**src/rtl/gcd_pkg.sv**
```systemverilog
// Shared definitions for the GCD controller: state encoding, widths, iteration limit
// and the Moore output decode.
package gcd_pkg;

  localparam int unsigned DATA_W     = 4;
  localparam int unsigned ITER_W     = 4;
  localparam int unsigned ITER_LIMIT = 15;

  typedef enum logic [2:0] {
    ST_IDLE  = 3'd0,
    ST_LOAD  = 3'd1,
    ST_TEST  = 3'd2,
    ST_SUBX  = 3'd3,
    ST_SUBY  = 3'd4,
    ST_STORE = 3'd5,
    ST_DONE  = 3'd6,
    ST_ERR   = 3'd7
  } state_e;

  typedef struct packed {
    logic x_sel;
    logic y_sel;
    logic x_ld;
    logic y_ld;
    logic d_ld;
    logic busy;
    logic done;
    logic err;
  } ctrl_t;

  // Control word seen by the datapath while the FSM sits in state s.
  function automatic ctrl_t ctrl_decode(input state_e s);
    ctrl_t c;
    c = '0;
    case (s)
      ST_IDLE:  c = '0;
      ST_LOAD:  begin c.x_ld = 1'b1; c.y_ld = 1'b1; c.busy = 1'b1; end
      ST_TEST:  c.busy = 1'b1;
      ST_SUBX:  begin c.x_sel = 1'b1; c.x_ld = 1'b1; c.busy = 1'b1; end
      ST_SUBY:  begin c.y_sel = 1'b1; c.y_ld = 1'b1; c.busy = 1'b1; end
      ST_STORE: begin c.d_ld = 1'b1; c.busy = 1'b1; end
      ST_DONE:  begin c.done = 1'b1; c.busy = 1'b1; end
      ST_ERR:   begin c.err = 1'b1; c.busy = 1'b1; end
      default:  c = '0;
    endcase
    return c;
  endfunction

endpackage

```
**src/rtl/gcd_iter_counter.sv**
```systemverilog
// Subtract-step counter: cleared on an accepted start, bumped once per subtract state,
// flags when the run has used its full iteration budget.
module gcd_iter_counter
  import gcd_pkg::*;
(
  input  logic              clk,
  input  logic              reset,
  input  logic              i_clear,
  input  logic              i_inc,
  output logic [ITER_W-1:0] o_count,
  output logic              o_at_limit_c
);

  logic [ITER_W-1:0] r_count;

  always_ff @(posedge clk) begin
    if (reset) begin
      r_count <= '0;
    end else if (i_clear) begin
      r_count <= '0;
    end else if (i_inc) begin
      r_count <= r_count + ITER_W'(1);
    end
  end

  assign o_count      = r_count;
  assign o_at_limit_c = (r_count == ITER_W'(ITER_LIMIT));

endmodule

```
**src/rtl/gcd_controller.sv**
```systemverilog
// Moore FSM sequencing a subtract-based 4-bit GCD datapath; control outputs are
// registered copies of the decode of the state being entered.
module gcd_controller
  import gcd_pkg::*;
(
  input  logic              clk,
  input  logic              reset,
  input  logic              start,
  input  logic              x_neq_y,
  input  logic              x_lt_y,
  output logic              x_sel,
  output logic              y_sel,
  output logic              x_ld,
  output logic              y_ld,
  output logic              d_ld,
  output logic              busy,
  output logic              done,
  output logic              err,
  output logic [ITER_W-1:0] iter_cnt
);

  state_e r_state;
  state_e w_state_next;
  ctrl_t  r_ctrl;
  logic   w_cnt_clr;
  logic   w_cnt_inc;
  logic   w_at_limit;

  always_ff @(posedge clk) begin
    if (reset) begin
      r_state <= ST_IDLE;
      r_ctrl  <= '0;
    end else begin
      r_state <= w_state_next;
      r_ctrl  <= ctrl_decode(w_state_next);
    end
  end

  // The limit test sits ahead of the subtract branches so the count never passes 15.
  always_comb begin
    w_state_next = r_state;
    w_cnt_clr    = 1'b0;
    w_cnt_inc    = 1'b0;
    case (r_state)
      ST_IDLE: begin
        if (start) begin
          w_state_next = ST_LOAD;
          w_cnt_clr    = 1'b1;
        end
      end
      ST_LOAD: w_state_next = ST_TEST;
      ST_TEST: begin
        if (!x_neq_y) begin
          w_state_next = ST_STORE;
        end else if (w_at_limit) begin
          w_state_next = ST_ERR;
        end else if (x_lt_y) begin
          w_state_next = ST_SUBY;
        end else begin
          w_state_next = ST_SUBX;
        end
      end
      ST_SUBX: begin
        w_state_next = ST_TEST;
        w_cnt_inc    = 1'b1;
      end
      ST_SUBY: begin
        w_state_next = ST_TEST;
        w_cnt_inc    = 1'b1;
      end
      ST_STORE: w_state_next = ST_DONE;
      ST_DONE:  w_state_next = ST_IDLE;
      ST_ERR:   w_state_next = ST_IDLE;
      default:  w_state_next = ST_IDLE;
    endcase
  end

  gcd_iter_counter u_iter (
    .clk          (clk),
    .reset        (reset),
    .i_clear      (w_cnt_clr),
    .i_inc        (w_cnt_inc),
    .o_count      (iter_cnt),
    .o_at_limit_c (w_at_limit)
  );

  assign x_sel = r_ctrl.x_sel;
  assign y_sel = r_ctrl.y_sel;
  assign x_ld  = r_ctrl.x_ld;
  assign y_ld  = r_ctrl.y_ld;
  assign d_ld  = r_ctrl.d_ld;
  assign busy  = r_ctrl.busy;
  assign done  = r_ctrl.done;
  assign err   = r_ctrl.err;

endmodule

```
**config.mk**
```make
export PLATFORM = ihp-sg13g2
export DESIGN_NAME = gcd_controller
export DESIGN_NICKNAME = d
export VERILOG_FILES = /design/src/rtl/gcd_pkg.sv /design/src/rtl/gcd_iter_counter.sv /design/src/rtl/gcd_controller.sv
export SDC_FILE = /design/constraint.sdc
export NUM_CORES = 1
export LEC_CHECK = 0
export CAP_MARGIN = 20
export CORE_AREA = 20 20 83 86
export DETAILED_ROUTE_END_ITERATION = 12
export DIE_AREA = 0 0 103 106
export DONT_BUFFER_PORTS = 1
export PLACE_DENSITY = 0.57
export SLEW_MARGIN = 20
export SYNTH_ARGS = -nofsm -noshare
export SYNTH_HDL_FRONTEND = slang
export SYNTH_SLANG_ARGS = --single-unit
```
**constraint.sdc**
```tcl
create_clock -name clk -period 0.92 [get_ports clk]
set_input_delay 0.276 -clock clk [delete_from_list [all_inputs] [get_ports clk]]
set_output_delay 0.276 -clock clk [all_outputs]
set_load 0.05 [all_outputs]
```
==> results.md, run 1 <==
- Clk Tree Root Cell: buf_2
- Dpl cells: 86
- Startpoint types: flop
- Worst hold path startpoint: x_neq_y
- Max incr delay on CP: 0.21 ns
- Register bit total from synthesis: 15
- Slew Limit Fails: 0
- Worst reg-to-reg setup slack: 0.07 ns
- First-pass GRT wire length: ~3000 µm
- Area Overhead vs Synth: 21.4%
- Critical-path cell list: nor2b_2 -> a22oi_1 -> buf_8 -> or3_1 -> a21oi_1
- Hold Crit Class: input port to flop
- Final hold viol count: 0
- # setup viols final: 0
- CP Max Fanout: 7
- Worst-path clk slew: 0.05 ns
- Leakage Power: 149 nW
- Clock latency on the worst-skew pair: 0.18 ns
- Placed inst area: approximately 1400 µm²
- Cell variety after synth: 25
- Vias/cell: 5.14
- CTS tree: done
- Power Total: between 1 and 1.5 mW
- Largest area contributor in the netlist: dfrbpq_1
- FMAX: roughly 1200 MHz
- Chip width: 103 µm
- CTS buffer count: 5
- Finished Layout Cells: 95
- Routed WL: 1930 µm
- DR WL Metal4: 34 µm
- Area of the multi-input gates: roughly 430 µm²
- Max_cap viols: 0
- VDD IR max: 3.01 mV
- Htree depth: 2
- CP Capture Type: flop
- Clock Tree Buf Depth: 2
- Ys Warns: 1
- Number of diodes: 0
- Via count: 488
- Post-DRT Antenna Nets: 0
- Main combinational cell family by area after synthesis: simple AND/OR/NAND/NOR gates
- Routed wl Metal3: 881 µm
- Routed wire per std cell: 20.3 µm
- Cell at the slowest stage of the critical path: dfrbpq_2
- Top FF cell, synth: dfrbpq_1
- Actual slew at the worst max-slew pin: 0.225 ns
- Status: finished, final reports clean
- Post-synthesis xor/xnor area fraction: 0.0120
- Vias in the first global route: 478
- Final min period: 0.848 ns
- Die area: 10900 µm²
- Critical Path RT: 0.97 ns
- DRT Metal2 WL: 1010 µm
- Fin Clk Skew: between 0.01 and 0.015 ns
- Gr ovfl total: 0
- Mux cell area share after synthesis: 0
- Remaining DRCs: 0
- Critical path class: flop to flop
- Simple-Gate Fraction of Synth Area: 0.227
- Main area contributors after synthesis: dfrbpq_1, a21oi_1, nor2_1
- Fraction of layout cells with a size suffix above 1: 0.221
- Storage cell area: 746 µm²
- P per Cell Area: 879 nW/µm²
- Critical path arrival: 0.90 ns
- Reg-to-Reg Start: r_state[2]
- Pins over their fanout limit: 0
- Area fraction of the dominant cell type after synthesis: 0.609
- Core Footprint: roughly 3800 µm²
- Global Route Usage Sum: 0.0272
- Starting Density: 0.320
- # fillers: 243
- Top cell family by delay on the critical path: simple AND/OR/NAND/NOR gates
- Design area: 1460 µm²
- Synth cell count leaders: dfrbpq_1, nor2_1, a21oi_1, inv_1
- Clock Sink Count: 15
- Unrepaired setup endpoints after global routing: false
- Most common cell in the synthesized netlist: dfrbpq_1
- Height of the die: 106 µm
- Cell row count: 16
- NumNets Final: 100
- I/O Buffers: 0
- Detailed Routing Iterations Pass 1: 4
- 1st-iter DRT viols: 16
- Count of buffer and inverter cells on the critical path: 1
- Largest net degree at the start of global routing: 8
- Ports: 17
- Cell Area, Synth: 1210 µm²
- Cells after Synth: 65
- Initial antenna violation count: 0
- Post-synthesis compound-gate area fraction: 0.111
- Routability congestion estimate from global placement: 0.491
- Tap cells: 0
- Crit path launch: r_state[2]
- Sequential cell area fraction in the yosys report: 0.609
- Setup TNS: 0 ns
- Cts hold-fix bufs: 0
- Detailed placement HPWL: roughly 1500 µm
- Slew margin rel.: 0.910
- Synth Area per Inst: approximately 19 µm²
- Final cycle utilization of the critical path: 0.922
==> worst paths after layout <==
check | end | depth (start not counted)
min reg2reg | done | 2
max reg2reg | u_iter.o_count[1] | 5
max | u_iter.o_count[1] | 5
min | d_ld | 1
==> cell families (layout without fill, tap and decap cells) <==
group / after synthesis / count (layout)
compound gates: 13 / 13
flops: 15 / 15
buf+inv: 6 / 22
other cells: 1 / 15
xor+xnor: 1 / 1
simple gates: 29 / 29
==> state kept, by name, indices dropped and copies added (netlist names) <==
signal          count
y_ld                1
x_ld                1
x_sel               1
done                1
y_sel               1
u_iter.o_count      4
d_ld                1
r_state             3
err                 1
busy                1
==> layout by cell type, fill, tap and decap left out, types with 2 or more instances in the layout <==
cell type / synthesis / routed
inv_1: 5 / 6
or3_1: 3 / 3
nand2_1: 4 / 3
or2_1: 2 / 2
a21oi_1: 5 / 5
nor2b_1: 3 / 3
nand3_1: 2 / 2
buf_1: 0 / 5
o21ai_1: 4 / 4
buf_2: 0 / 10
tiehi: 1 / 15
nor2_1: 6 / 6
dfrbpq_1: 15 / 9
dfrbpq_2: 0 / 6
a221oi_1: 2 / 2
==> timing repair <==
item | in CTS | in global routing
endpoints found under the setup margin | 1 | 8
pin swaps | 1 | 1
setup buffers | 0 | 2
resized for setup | 0 | 7
==> worst register-to-register path, stage by stage (launching register included) <==
cell,delay (ns)
dfrbpq_2,0.21
nor2b_2,0.12
a22oi_1,0.09
buf_8,0.10
or3_1,0.13
a21oi_1,0.08
==> final cells by class <==
class,count,area share
inverters,5,0.0186
clock buffers,6,0.0359
repair buffers,10,0.0669
flip-flops and latches,15,0.509
clock inverters,1,0.00372
tie cells,15,0.0743
multi-input cells,43,0.291
==> per-stage QoR <==
stage	hold WS, ns	util	setup slack (ns)
detailed placement	0.318	0.364	0.0269
global route	0.121	0.388	0.00694
finish	0.140	0.388	0.0718
CTS	0.128	0.380	0.00562
floorplan	0.288	-	0.0794
global placement	0.316	0.364	0.0384
==> power by group <==
part / internal, mW / switching (mW) / total (mW)
logic: 0.0304 / 0.0446 / 0.0750
clock network: 0.123 / 0.146 / 0.269
registers: 0.911 / 0.0317 / 0.943
==> per-layer routing <==
layer / share of wire / GRT usage / vias to the layer above
Metal2: 0.52 / 0.0676 / 203
Metal1: - / - / 276
Metal3: 0.46 / 0.0444 / 9
Metal4: 0.018 / 0 / 0
Metal5: 0 / 0 / -
No activity file was read; power rests on OpenSTA's default activity.
==> inputs of run 2 (changes only) <==
ABC_AREA = 1   (was unset)
PLACE_DENSITY = 0.6   (was 0.57)
==> results.md, run 2 <==
- Status: finished, final reports clean
- Cell Area, Synth: 1310 µm²
- Area Overhead vs Synth: 17.6%
- Synth cell count leaders: dfrbpq_1, inv_1, nor2_1
- Largest register FFs: 4
- Net Sw Frac: 0.194
- Worst-path clk slew: roughly 0.050 ns
- Pins over their fanout limit: 0
- Synth Area per Inst: 16.2 µm²
- Final cycle utilization of the critical path: 0.938
- Most frequent cells in the layout: tiehi, inv_1, dfrbpq_1
- First-pass GRT wire length: approximately 3000 µm
- Starting Density: 0.347
- Ports: 17
- # setup viols final: 0
- Vias in the first global route: 522
- Actual slew at the worst max-slew pin: around 0.22 ns
- Final min period: ~0.86 ns
- Critical path arrival: 0.94 ns
- Clock share of power: 0.189
- Via count: 502
- P_sw: 0.258 mW
- Ys Warns: 1
- Number of diodes: 0
- 1st-iter DRT viols: 40
- Post-DRT Antenna Nets: 0
- NumNets Final: 112
- Worst hold path startpoint: reset
- CP Capture Type: flop
- Detailed Routing Iterations Pass 1: 2
- Finished Layout Cells: 106
- Combinational share of power: 0.078
- Fin Clk Skew: roughly 0.0072 ns
- Area fraction of the dominant cell type after synthesis: 0.562
- Unrepaired setup endpoints after global routing: true
- Core Footprint: between 3000 and 4000 µm²
- Vias/cell: 4.74
- Post-synthesis xor/xnor area fraction: 0
- Main combinational cell family by area after synthesis: simple AND/OR/NAND/NOR gates
- Dpl cells: 99
- Slew margin rel.: 0.912
- Commonest non-fill, non-tap cell in the layout: tiehi
- Clock latency on the worst-skew pair: 0.18 ns
- CP Max Fanout: 3
- Pre-CTS WS: 0.0403 ns
- Main area contributors after synthesis: dfrbpq_1, nor2_1, nand2_1
- Internal power: 1.08 mW
- Routed WL: 1970 µm
- Simple-Gate Fraction of Synth Area: 0.348
- Hold Crit Class: input port to flop
- P per Cell Area: 867 nW/µm²
- Setup TNS: 0 ns
- Register bit total from synthesis: 15
- Post-synthesis compound-gate area fraction: 0.0250
- Reg-to-Reg Start: r_state[1]
- Startpoint types: flop
- Slew Limit Fails: 0
- # fillers: 256
- I/O Buffers: 0
- Critical path class: flop to flop
- Leakage Power: 141 nW
- Detailed placement HPWL: approximately 1600 µm
- Die area: 10900 µm²
- Critical Path RT: 0.99 ns
- Largest area contributor in the netlist: dfrbpq_1
- CTS buffer count: 5
- Sequential cell area fraction in the yosys report: 0.562
- CTS tree: done
- Chip width: around 100 µm
- FMAX: about 1200 MHz
- Max_cap viols: 0
- VDD IR max: around 2.7 mV
- Largest net degree at the start of global routing: 9
- Height of the die: roughly 110 µm
- Crit path launch: r_state[1]
- Clock Sink Count: 15
- Cell variety after synth: 20
- Clock Tree Buf Depth: 2
- Initial antenna violation count: 0
- Final worst slack: 0.0574 ns
- Cell row count: 16
- Final hold viol count: 0
- Fraction of layout cells with a size suffix above 1: 0.349
- Tap cells: 0
- Routed wire per std cell: about 19 µm
- Most common cell in the synthesized netlist: dfrbpq_1
- Global Route Usage Sum: 0.0285
- Reg power frac: 0.733
- Cells after Synth: 81
- Cts hold-fix bufs: 0
- Clk Tree Root Cell: buf_2
- Top FF cell, synth: dfrbpq_1
- Htree depth: 2
- Mux cell area share after synthesis: 0
- Remaining DRCs: 0
- Routability congestion estimate from global placement: approximately 0.48
- Gr ovfl total: 0
## run 2: cell types whose count changed after synthesis, moves of 2 or more
| cell | previous run | this run |
|---|---|---|
| inv_1 | 5 | 11 |
| a21oi_1 | 5 | 1 |
| a221oi_1 | 2 | 0 |
| nor2_1 | 6 | 11 |
| nor3_2 | 0 | 2 |
| or2_1 | 2 | 0 |
| nor2_2 | 1 | 6 |
| nand2_2 | 0 | 6 |
| or3_1 | 3 | 0 |
| nand2_1 | 4 | 10 |
| o21ai_1 | 4 | 1 |
| nor3_1 | 1 | 5 |
## run 2: cell families (layout without fill, tap and decap cells)
kind of cell           count (synthesis)  in the layout
DFF                                   15             15
other                                  1             15
and+or+nand+nor                       49             49
AOI/OAI and AO/OA                      3              3
buffers and inverters                 13             24
## run 2: per-layer routing
layer / up-vias / track usage / wire length (µm)
Metal1: 294 / - / -
Metal2: 206 / 0.0749 / 1070
Metal3: 2 / 0.0438 / 891
Metal4: 0 / 0 / 15
Metal5: - / 0 / 0
## run 2: cell type report
type	count	area, µm²	share of cell area
Inverter	13	79.8	0.0519
Clock buffer	5	45.4	0.0295
Tie cell	15	109	0.0708
Multi-Input combinational cell	52	513	0.334
Clock inverter	1	5.44	0.00354
Sequential cell	15	742	0.482
Timing Repair Buffer	5	43.5	0.0283
## run 2: timing repair
action                     4_1_cts  5_1_grt
gates resized for setup          1       12
setup buffers                    0        1
pin swaps                        0        1
setup endpoints to repair        1       10
## run 2: path summary, 6_finish.rpt
path                            slack (ns)  depth (start not counted)    to
worst max-delay path                  0.06                          9  y_ld
worst min-delay path                  0.15                          1  x_ld
worst max register to register        0.06                          9  y_ld
worst min register to register        0.33                          2  done
## run 2: power by group through the flow
stage	Combinational, mW	Clock [mW]	Sequential (mW)
floorplan	0.0769	0	0.986
global placement	0.0954	0	0.988
detailed placement	0.0956	0	0.989
CTS	0.0968	0.266	0.976
global route	0.118	0.295	0.979
finish	0.104	0.252	0.978
## run 2: worst max-delay path, cell delays in order, from the launching register on
cell      delay (ns)
dfrbpq_2        0.21
inv_4           0.03
nor3_2          0.14
nand2_2         0.09
nor2_2          0.09
nor2_2          0.06
nand2_2         0.04
inv_2           0.03
nand2_2         0.04
nand2_2         0.03
## run 2: per-stage QoR
step                      power, mW  hold slack (ns)  utilization  instance area, µm²
after floorplan                1.06            0.305            -                1410
after global placement         1.08            0.330        0.381                1440
after detailed placement       1.08            0.339        0.381                1440
after CTS                      1.34            0.143        0.395                1490
after global routing           1.39            0.122        0.408                1540
final                          1.33            0.147        0.408                1540
